$ cat src/rtl/des_pkg.sv
// Shared DES constants and types for the key schedule, round and S-box stages.
// Tables use FIPS 46 1-based bit numbers, where bit 1 is the MSB.
package des_pkg;

  typedef logic [63:0] des_key_t;
  typedef logic [27:0] des_half_t;
  typedef logic [47:0] des_subkey_t;

  typedef enum logic {
    KS_IDLE = 1'b0,
    KS_RUN  = 1'b1
  } ks_state_t;

  localparam int PC1_TABLE [56] = '{
    57, 49, 41, 33, 25, 17,  9,
     1, 58, 50, 42, 34, 26, 18,
    10,  2, 59, 51, 43, 35, 27,
    19, 11,  3, 60, 52, 44, 36,
    63, 55, 47, 39, 31, 23, 15,
     7, 62, 54, 46, 38, 30, 22,
    14,  6, 61, 53, 45, 37, 29,
    21, 13,  5, 28, 20, 12,  4
  };

  localparam int PC2_TABLE [48] = '{
    14, 17, 11, 24,  1,  5,
     3, 28, 15,  6, 21, 10,
    23, 19, 12,  4, 26,  8,
    16,  7, 27, 20, 13,  2,
    41, 52, 31, 37, 47, 55,
    30, 40, 51, 45, 33, 48,
    44, 49, 39, 56, 34, 53,
    46, 42, 50, 36, 29, 32
  };

  localparam int SHIFTS [16] = '{1, 1, 2, 2, 2, 2, 2, 2, 1, 2, 2, 2, 2, 2, 2, 1};

  function automatic logic [55:0] pc1(input des_key_t key);
    logic [55:0] cd;
    cd = '0;
    for (int i = 0; i < 56; i++) begin
      cd[6'(55 - i)] = key[6'(64 - PC1_TABLE[i])];
    end
    return cd;
  endfunction

  function automatic des_half_t rotl(input des_half_t h, input logic [1:0] s);
    return (s == 2'd2) ? {h[25:0], h[27:26]} : {h[26:0], h[27]};
  endfunction

  function automatic des_half_t rotr(input des_half_t h, input logic [1:0] s);
    return (s == 2'd2) ? {h[1:0], h[27:2]} : {h[0], h[27:1]};
  endfunction

  // Every byte must carry an odd number of ones.
  function automatic logic odd_parity_ok(input des_key_t key);
    logic       ok;
    logic [7:0] by;
    ok = 1'b1;
    for (int b = 0; b < 8; b++) begin
      by = 8'(key >> (8 * b));
      ok = ok & (^by);
    end
    return ok;
  endfunction

endpackage

$ cat src/rtl/des_pc2.sv
// Combinational PC2 permutation: 56-bit {C,D} to a 48-bit round subkey.
module des_pc2
  import des_pkg::*;
(
  input  logic [55:0]  cd,
  output des_subkey_t  subkey
);

  always_comb begin
    subkey = '0;
    for (int i = 0; i < 48; i++) begin
      subkey[6'(47 - i)] = cd[6'(56 - PC2_TABLE[i])];
    end
  end

endmodule

$ cat src/rtl/des_key_schedule.sv
// Sequential DES key scheduler: emits K1..K16 (or K16..K1 when decrypting)
// one subkey per valid/ready handshake.
module des_key_schedule
  import des_pkg::*;
#(
  parameter bit CHECK_PARITY = 1'b0
) (
  input  logic        clk,
  input  logic        rst_n,
  input  logic        key_load,
  input  logic [63:0] key_in,
  input  logic        decrypt,
  input  logic        abort,
  output logic        subkey_valid,
  input  logic        subkey_ready,
  output logic [47:0] subkey,
  output logic [3:0]  round_idx,
  output logic        busy,
  output logic        done,
  output logic        parity_err
);

  ks_state_t   state, state_next;
  des_half_t   c_q, d_q, c_n, d_n;
  logic [3:0]  idx_q, idx_n;
  logic        dec_q, dec_n;
  logic        done_q, done_n;
  logic        perr_q, perr_n;
  logic [55:0] cd0;
  logic        parity_bad;

  assign cd0        = pc1(key_in);
  assign parity_bad = CHECK_PARITY && !odd_parity_ok(key_in);

  always_ff @(posedge clk or negedge rst_n) begin
    if (!rst_n) begin
      state  <= KS_IDLE;
      c_q    <= '0;
      d_q    <= '0;
      idx_q  <= '0;
      dec_q  <= 1'b0;
      done_q <= 1'b0;
      perr_q <= 1'b0;
    end else begin
      state  <= state_next;
      c_q    <= c_n;
      d_q    <= d_n;
      idx_q  <= idx_n;
      dec_q  <= dec_n;
      done_q <= done_n;
      perr_q <= perr_n;
    end
  end

  // Decrypt starts at C16/D16, which equal C0/D0 because the shifts sum to 28;
  // stepping backwards undoes round (16 - idx)'s shift with a right rotate.
  always_comb begin
    state_next = state;
    c_n        = c_q;
    d_n        = d_q;
    idx_n      = idx_q;
    dec_n      = dec_q;
    done_n     = 1'b0;
    perr_n     = 1'b0;
    case (state)
      KS_IDLE: begin
        if (key_load && !abort) begin
          if (parity_bad) begin
            perr_n = 1'b1;
          end else begin
            c_n        = decrypt ? cd0[55:28] : rotl(cd0[55:28], 2'd1);
            d_n        = decrypt ? cd0[27:0]  : rotl(cd0[27:0], 2'd1);
            dec_n      = decrypt;
            idx_n      = '0;
            state_next = KS_RUN;
          end
        end
      end
      KS_RUN: begin
        if (abort) begin
          idx_n      = '0;
          state_next = KS_IDLE;
        end else if (subkey_ready) begin
          if (idx_q == 4'd15) begin
            idx_n      = '0;
            done_n     = 1'b1;
            state_next = KS_IDLE;
          end else if (dec_q) begin
            c_n   = rotr(c_q, 2'(SHIFTS[4'd15 - idx_q]));
            d_n   = rotr(d_q, 2'(SHIFTS[4'd15 - idx_q]));
            idx_n = idx_q + 4'd1;
          end else begin
            c_n   = rotl(c_q, 2'(SHIFTS[idx_q + 4'd1]));
            d_n   = rotl(d_q, 2'(SHIFTS[idx_q + 4'd1]));
            idx_n = idx_q + 4'd1;
          end
        end
      end
      default: state_next = KS_IDLE;
    endcase
  end

  des_pc2 u_pc2 (
    .cd     ({c_q, d_q}),
    .subkey (subkey)
  );

  assign subkey_valid = (state == KS_RUN);
  assign busy         = (state == KS_RUN);
  assign round_idx    = idx_q;
  assign done         = done_q;
  assign parity_err   = perr_q;

endmodule

$ cat config.mk
export PLATFORM = ihp-sg13g2
export DESIGN_NAME = des_key_schedule
export DESIGN_NICKNAME = d
export VERILOG_FILES = /design/src/rtl/des_pkg.sv /design/src/rtl/des_pc2.sv /design/src/rtl/des_key_schedule.sv
export SDC_FILE = /design/constraint.sdc
export NUM_CORES = 1
export LEC_CHECK = 0
export BUFFER_PORTS_ARGS = -buffer_cell sg13g2_buf_2
export CAP_MARGIN = 10
export CORE_ASPECT_RATIO = 2
export CORE_MARGIN = 20
export CORE_UTILIZATION = 46
export DETAILED_ROUTE_END_ITERATION = 8
export GPL_ROUTABILITY_DRIVEN = 0
export PLACE_DENSITY = 0.77
export SYNTH_ARGS = -nofsm -noshare
export SYNTH_HDL_FRONTEND = slang
export SYNTH_HIERARCHICAL = 1
export SYNTH_SLANG_ARGS = --single-unit
$ cat constraint.sdc
create_clock -name clk -period 1.5 [get_ports clk]
set_clock_uncertainty 0.2 [all_clocks]
set_input_delay 0.075 -clock clk [delete_from_list [all_inputs] [get_ports clk]]
set_output_delay 0.075 -clock clk [all_outputs]
set_load 0.05 [all_outputs]
==> results of run 1 <==
synth_stat cells, types with 7 or more instances:
cell type  instances  area (µm²)
a21oi_1           28       254.0
a221oi_1          14       203.2
a22oi_1           35       379.7
and2_1            47       426.4
buf_1             65       471.7
buf_2             24       217.7
buf_4              8       116.1
dfrbpq_1          63        3086
inv_1             31       168.7
mux2_1            42       762.0
mux4_1             8       304.8
nand2_1           60       435.5
nand2b_1           8       72.58
nand3_1           22       199.6
nor2_1            24       174.2
nor3_1             9       81.65
o21ai_1           99       898.1
or2_1              7       63.50
registers in the layout, summed over array words and instances, names as in the netlist:
register and flops:
c_q 28, d_q 28, round_idx 4, busy 1, dec_q 1, done 1
final cells by class:
type                    instances  area [µm²]
repair buffers                189        2484
multi-input cells             424        4583
fillers                       887        6973
clock inverters                 1       5.443
clock buffers                  31       851.0
flip-flops and latches         63        3094
inverters                      31       168.7
tie cells                      23       166.9
per-layer routing:
metal,GRT usage (%),vias up
Metal5,0,-
Metal2,27.35,2476
Metal1,-,2427
Metal3,12.01,436
Metal4,1.423,6
worst max-delay path, delay by kind of cell, from the launching register on:
| kind | cells | cell delay [ns] |
|---|---|---|
| AND/OR/NAND/NOR | 1 | 0.08 |
| multiplexers | 1 | 0.24 |
| buffers and inverters | 3 | 0.29 |
| flip-flops | 1 | 0.20 |
| AO/OA/AOI/OAI | 3 | 0.48 |
power groups by stage:
stage | clock (mW) | combinational (mW) | sequential [mW]
global route | 2.47 | 1.85 | 2.77
global placement | 0 | 1.43 | 2.75
detailed placement | 0 | 1.45 | 2.76
floorplan | 0 | 1.15 | 2.65
CTS | 2.39 | 1.51 | 2.74
finish | 2.38 | 1.76 | 2.75
kinds of logic (layout without fill, tap and decap cells):
logic type             count (synthesis)  after routing  share of synthesized area [%]
other                                  2             23                         0.1667
multiplexers                          50             50                          12.25
AO/OA/AOI/OAI                        182            182                          20.80
XOR/XNOR                               4              4                         0.6669
flip-flops                            63             63                          35.45
AND/OR/NAND/NOR                      188            188                          18.11
buffers and inverters                133            252                          12.55
per-stage QoR:
step                      power (mW)  worst slack [ns]  hold WS [ns]  cells  TNS [ns]
after floorplan                3.803          -0.02224      -0.02799    643  -0.06671
after global placement         4.176          0.002133        0.1049    690         0
after detailed placement       4.208          -0.02788        0.1085    690   -0.1317
after CTS                      6.643          -0.02462      0.003457    744  -0.07019
after global routing           7.102           -0.1607      0.002193    762    -4.205
final                          6.883           -0.1457       0.02599    762   -0.9581
layout by cell type, fill, tap and decap left out:
| cell | n |
|---|---|
| dfrbpq_2 | 4 |
| nor2b_1 | 6 |
| nor3_1 | 7 |
| nand2_1 | 50 |
| a21oi_1 | 27 |
| o21ai_1 | 99 |
| tielo | 23 |
| and2_1 | 42 |
| a21o_1 | 6 |
| nor2_2 | 2 |
| xor2_1 | 1 |
| dlygate4sd3_1 | 15 |
| dfrbpq_1 | 59 |
| nor4_2 | 1 |
| mux4_1 | 8 |
| nand2b_1 | 8 |
| nand3_1 | 22 |
| nand4_1 | 1 |
| buf_16 | 23 |
| a221oi_1 | 14 |
| xnor2_1 | 3 |
| a22oi_1 | 35 |
| buf_2 | 72 |
| buf_4 | 10 |
| mux2_1 | 42 |
| or2_1 | 7 |
| buf_8 | 32 |
| nor3_2 | 2 |
| or4_1 | 1 |
| inv_1 | 32 |
| nand2_2 | 11 |
| a21oi_2 | 1 |
| nor2_1 | 23 |
| buf_1 | 68 |
| and2_2 | 5 |
repair_timing:
item | 4_1_cts | 5_1_grt
pin swaps | 3 | 41
setup buffers | 7 | 19
hold endpoints to repair | 35 | 0
hold buffers | 15 | 0
setup endpoints to repair | 25 | 56
resized for setup | 8 | 65
how the worst min path moves through the flow:
stage | startpoint | cells after the start | endpoint
2_1_floorplan | rst_n | 0 | busy$_DFF_PN0_
3_3_place_gp | key_in[28] | 3 | c_q[0]$_DFFE_PN0P_
3_5_place_dp | rst_n | 1 | c_q[1]$_DFFE_PN0P_
4_1_cts | key_in[20] | 6 | c_q[1]$_DFFE_PN0P_
5_1_grt | key_in[11] | 6 | d_q[11]$_DFFE_PN0P_
6_report | key_in[19] | 6 | d_q[10]$_DFFE_PN0P_
==> run summary, run 1 <==
root buffer cell -> buf_8
Rows -> 50
sw power -> 1.848 mW
diode count -> 0
Ys Warns -> 4
Worst setup endpoint -> c_q[0]$_DFFE_PN0P_
crit path capture type -> flop
full die area -> 32200 µm²
DR WL Metal3 -> 8734 µm
max cap viols -> 0
Die X -> 137.3 µm
core area -> 18330 µm²
routed len/inst -> 31.42 µm
synth unique cells -> 29
Num CTS Buffers -> 17
io pins -> 126
switch share -> 26.85%
Yosys reg bits -> 63
Worst EP arrival -> 1.61 ns
Rel. slew slack -> 88.40%
Vert. Die Dim -> 234.6 µm
Post-Syn Area -> 8707 µm²
post-route cell area -> 11350 µm²
DRC viols -> 0
CP dominant cell by count -> buf_8
flop2flop setup slack -> -0.15 ns
first-pass GRT wire length -> 34080 µm
Final Cycle Share -> 109.7%
max incr delay on CP -> 0.24 ns
synthesized instance count -> 622
final hold vios -> 0
worst-path cell chain -> buf_8, and2_1, a21oi_2, buf_8, buf_8, mux4_1, a221oi_1, a21oi_1
VDD IR max -> 8166 µV
GRT Residual Overflow -> 0
CTS tree -> done
FMAX -> 607.7 MHz
Initial Util -> 47.51%
critical path peak fanout -> 6
Clk network pwr share -> 34.5%
initial drt markers -> 662
r2r endpoint -> c_q[0]$_DFFE_PN0P_
WS Path Type -> reg -> reg
top sig layer -> Metal5
Pleak -> 542.6 nW
layout cell share with drive strength beyond 1 -> 21.39%
ys flop type -> dfrbpq_1
final setup vio count -> 23
max-slew violations -> 0
setup ws final -> -0.1457 ns
Final min period -> 1.646 ns
Hold Path Class -> in -> reg
Internal Power -> 5.034 mW
worst slew pin tran -> 0.2908 ns
post-DR vias/cell -> 7.014
GRT Total Usage -> 9.610%
port bufs -> 54
final core occ -> 61.95%
slowest cell on the critical path -> mux4_1
Detail Route Metal4 WL -> 3289 µm
status -> finished with violations
vias in the first global route -> 4834
sequential area share after synthesis -> 35.45%
register share of total power -> 39.9%
Clock Sinks -> 63
nets -> 819
dpl hpwl -> 17210 µm
largest net degree at the start of global routing -> 17
TritonRoute pass-1 iters -> 4
Metal2 Wirelength -> 11900 µm
H-tree levels -> 4
Worst R2R Start -> round_idx[2]$_DFFE_PN0P_
Placed Area -> 9453 µm²
insertion delay to the later sink of the worst-skew pair -> 0.29 ns
Pwr Density -> 606.3 nW/µm²
Comb power frac -> 25.6%
RSZ-0062 raised after global routing -> true
DRT antenna net count -> 0
Area Overhead vs Synth -> 30.38%
Startpoint Class -> flop
Synth Area per Inst -> 14.00 µm²
worst reg2reg path depth -> 8
WL final -> 23940 µm
Worst EP required -> 1.46 ns
CTS clk-pin slew, worst paths -> 0.03 ns
# Taps -> 0
Max Buffers Root-to-Sink -> 2
failing checks -> max-fanout violations, negative setup slack
critical path startpoint -> round_idx[2]$_DFFE_PN0P_
antenna violations before repair -> 0
vias post-DR -> 5345
max-fanout violation count -> 1
Power figures use the tool's default switching activity.
==> run 2, diff against run 1 <==
--- a/config.mk
+++ b/config.mk
@@ -12,8 +12,7 @@
 export CORE_UTILIZATION = 46
 export DETAILED_ROUTE_END_ITERATION = 8
 export GPL_ROUTABILITY_DRIVEN = 0
-export PLACE_DENSITY = 0.77
+export PLACE_DENSITY = 0.76
 export SYNTH_ARGS = -nofsm -noshare
 export SYNTH_HDL_FRONTEND = slang
-export SYNTH_HIERARCHICAL = 1
 export SYNTH_SLANG_ARGS = --single-unit
==> run 2 against run 1 <==
- clock-buffer cell count did not move
- design area down 1.8%
- largest cell class unchanged
- clock power fell by 2%
- flip-flop and latch count stayed put
- the run still ends with max-fanout violations, negative setup slack unresolved
- area after synthesis grew 4.6%
- largest power group unchanged
- sequential share of layout area up 0.50 points
- global-route usage decreased by 0.72 points
- maximum frequency rose by 9.1%
- wire length is 8.2% lower
- via count shrank 4.5%
==> run summary, run 2 <==
status -> finished with violations
failing checks -> max-fanout violations, negative setup slack
initial drt markers -> 530 (-20%)
flop2flop setup slack -> -0.009 ns (+0.14 ns)
Hold Path Depth -> 6 (unchanged)
synth unique cells -> 30 (+3.4%)
TritonRoute pass-1 iters -> 5 (+1)
GRT Residual Overflow -> 0 (unchanged)
r2r endpoint -> c_q[2]$_DFFE_PN0P_
Die X -> 139.5 µm (+1.6%)
CTS clk-pin slew, worst paths -> 0.03 ns (about the same)
VDD IR max -> 6591 µV (-19%)
largest cells by area after synthesis -> dfrbpq_1 34%, mux2_1 17%, o21ai_1 8.5%
core area -> 19060 µm² (+4.0%)
Metal2 Wirelength -> 10860 µm (-8.7%)
Ys Warns -> 1 (-3)
WP buf/inv -> 3 (unchanged)
Pwr Density -> 613.5 nW/µm² (+1.2%)
worst reg2reg path depth -> 8 (unchanged)
antenna violations before repair -> 0 (unchanged)
overall power -> 6.839 mW (-0.64%)
H-tree levels -> 4 (unchanged)
Final min period -> 1.509 ns (-0.1368 ns)
sequential area share after synthesis -> 33.91% (-1.5 points)
worst slew pin tran -> 0.2674 ns (-0.02335 ns)
commonest non-fill, non-tap cell in the layout -> o21ai_1
RSZ-0062 raised after global routing -> true
Final Cycle Share -> 100.6% (-9.1 points)
most frequent cells in the layout -> 85 x o21ai_1, 84 x mux2_1, 81 x buf_2, 73 x buf_1, 59 x dfrbpq_1
Worst R2R Start -> round_idx[0]$_DFFE_PN0P_
Rel. slew slack -> 89.34% (+0.93 points)
max cap viols -> 0 (unchanged)
critical path peak fanout -> 6 (unchanged)
Area Overhead vs Synth -> 22.44%
Num CTS Buffers -> 17 (unchanged)
max incr delay on CP -> 0.20 ns (-0.04 ns)
largest net degree at the start of global routing -> 17 (unchanged)
fillers -> 1006 (+13%)
Worst EP arrival -> 1.45 ns (-0.16 ns)
slowest cell on the critical path -> dfrbpq_2
final setup vio count -> 2 (-91%)
# Taps -> 0 (unchanged)
Post-synth top cells -> 85 x mux2_1, 85 x o21ai_1, 63 x dfrbpq_1
worst-path cell chain -> buf_2, nand4_1, nand3_1, buf_1, buf_1, a221oi_1, o21ai_1, o21ai_1
footprint of the multi-input gates -> 4676 µm² (+2.0%)
largest area contributor in the netlist -> dfrbpq_1
layout cell share with drive strength beyond 1 -> 18.23% (-3.2 points)
root buffer cell -> buf_8
post-DR vias/cell -> 6.846 (-2.4%)
dpl ws -> 0.01139 ns (+0.03926 ns)
insertion delay to the later sink of the worst-skew pair -> 0.30 ns (about the same)
port bufs -> 54 (unchanged)
diode count -> 0 (unchanged)
final hold vios -> 0 (unchanged)
Max Buffers Root-to-Sink -> 2 (unchanged)
DR WL Metal3 -> 8917 µm (+2.1%)
Vert. Die Dim -> 239.0 µm (+1.9%)
io pins -> 126 (unchanged)
dpl hpwl -> 16800 µm (-2.4%)
FF/Latch Area -> 3094 µm² (unchanged)
DRT antenna net count -> 0 (unchanged)
full die area -> 33330 µm² (+3.5%)
GRT Total Usage -> 8.889% (-0.72 points)
synthesized instance count -> 611 (-1.8%)
vias post-DR -> 5107 (-4.5%)
FMAX -> 662.8 MHz (+9.1%)
Yosys top cell area share -> 33.91% (-1.5 points)
Hold Path Class -> in -> reg
CTS tree -> done
Startpoint Class -> flop
Initial Util -> 47.76% (+0.25 points)
Post-Syn Area -> 9105 µm² (+4.6%)
Yosys reg bits -> 63 (unchanged)
WS Path Type -> reg -> reg
Synth Area per Inst -> 14.90 µm² (+6.4%)
HP Start -> key_in[17]
Pleak -> 580.4 nW (+7.0%)
first-pass GRT wire length -> 33360 µm (-2.1%)
Hold EP -> d_q[25]$_DFFE_PN0P_
routed len/inst -> 29.46 µm (-6.2%)
vias in the first global route -> 4794 (-0.83%)
crit path capture type -> flop
max-slew violations -> 0 (unchanged)
ys flop type -> dfrbpq_1
setup ws final -> -0.008843 ns (+0.1368 ns)
Rows -> 51 (+2.0%)
max-fanout violation count -> 1 (unchanged)
DRC viols -> 0 (unchanged)
Detail Route Metal4 WL -> 2199 µm (-33%)
nets -> 803 (-2.0%)
Clock Sinks -> 63 (unchanged)
WL final -> 21980 µm (-8.2%)
Worst EP required -> 1.45 ns (about the same)
CP top delay family -> compound AO/OA/AOI/OAI gates
-- run 2: layout make-up --
type | instances | area share [%]
tie cells | 23 | 1.497
inverters | 54 | 2.637
flip-flops and latches | 63 | 27.75
multi-input cells | 391 | 41.94
clock inverters | 1 | 0.04883
clock buffers | 31 | 7.633
repair buffers | 183 | 18.49
-- run 2: timing repair --
action	in CTS	in global routing
setup buffers	3	9
pin swaps	0	18
hold endpoints to repair	30	0
gates resized for setup	0	23
endpoints found under the setup margin	3	50
hold buffers	18	0
-- run 2: worst max path at each step --
stage,from,end,slack (ns),cells after the start
after floorplan,round_idx[0]$_DFFE_PN0P_,d_q[24]$_DFFE_PN0P_,-0.02,8
after global placement,round_idx[2]$_DFFE_PN0P_,c_q[22]$_DFFE_PN0P_,0.03,8
after detailed placement,round_idx[2]$_DFFE_PN0P_,d_q[16]$_DFFE_PN0P_,0.01,8
after CTS,round_idx[0]$_DFFE_PN0P_,c_q[27]$_DFFE_PN0P_,0.002,8
after global routing,round_idx[1]$_DFFE_PN0P_,d_q[20]$_DFFE_PN0P_,-0.09,7
final,round_idx[0]$_DFFE_PN0P_,c_q[2]$_DFFE_PN0P_,-0.009,8
-- run 2: cell families after synthesis --
group | after synthesis | share of synthesized area (%)
buf+inv | 156 | 14.93
simple gates | 103 | 9.328
other cells | 1 | 0.07973
flops | 63 | 33.91
mux | 92 | 19.87
compound gates | 192 | 21.25
xor+xnor | 4 | 0.6378
-- run 2: report_power, final --
part           internal, mW  switching [mW]  total (mW)
registers              2.54           0.215        2.75
logic                 0.792           0.951        1.74
clock network          1.70           0.644        2.34
total                  5.03            1.81        6.84
-- run 2: routing by layer --
layer   track usage [%]  share of wire [%]  vias up
Metal1                -                  -     2406
Metal2            24.52                 49     2360
Metal3            12.15                 41      341
Metal4           0.3993                 10        0
Metal5                0                  0        -
-- run 2: worst register-to-register path: cells and delay by family, from the launching register on --
kind                   cells  stage delay (ns)
AND/OR/NAND/NOR            2             0.25
flip-flops                 1             0.20
AO/OA/AOI/OAI              3             0.39
buffers and inverters      3             0.31
-- run 2: per-stage QoR --
step                      area, µm²  cells  util [%]  hold slack (ns)  setup TNS, ns
final                         11150    746     58.48          0.03162       -0.01108
after global routing          11150    746     58.48          0.03229         -1.330
after CTS                     10920    737     57.30          0.01291              0
after detailed placement       9749    684     51.14           0.1157              0
after global placement         9749    684     51.14           0.1028              0
after floorplan                9272    633         -         -0.02799       -0.07264
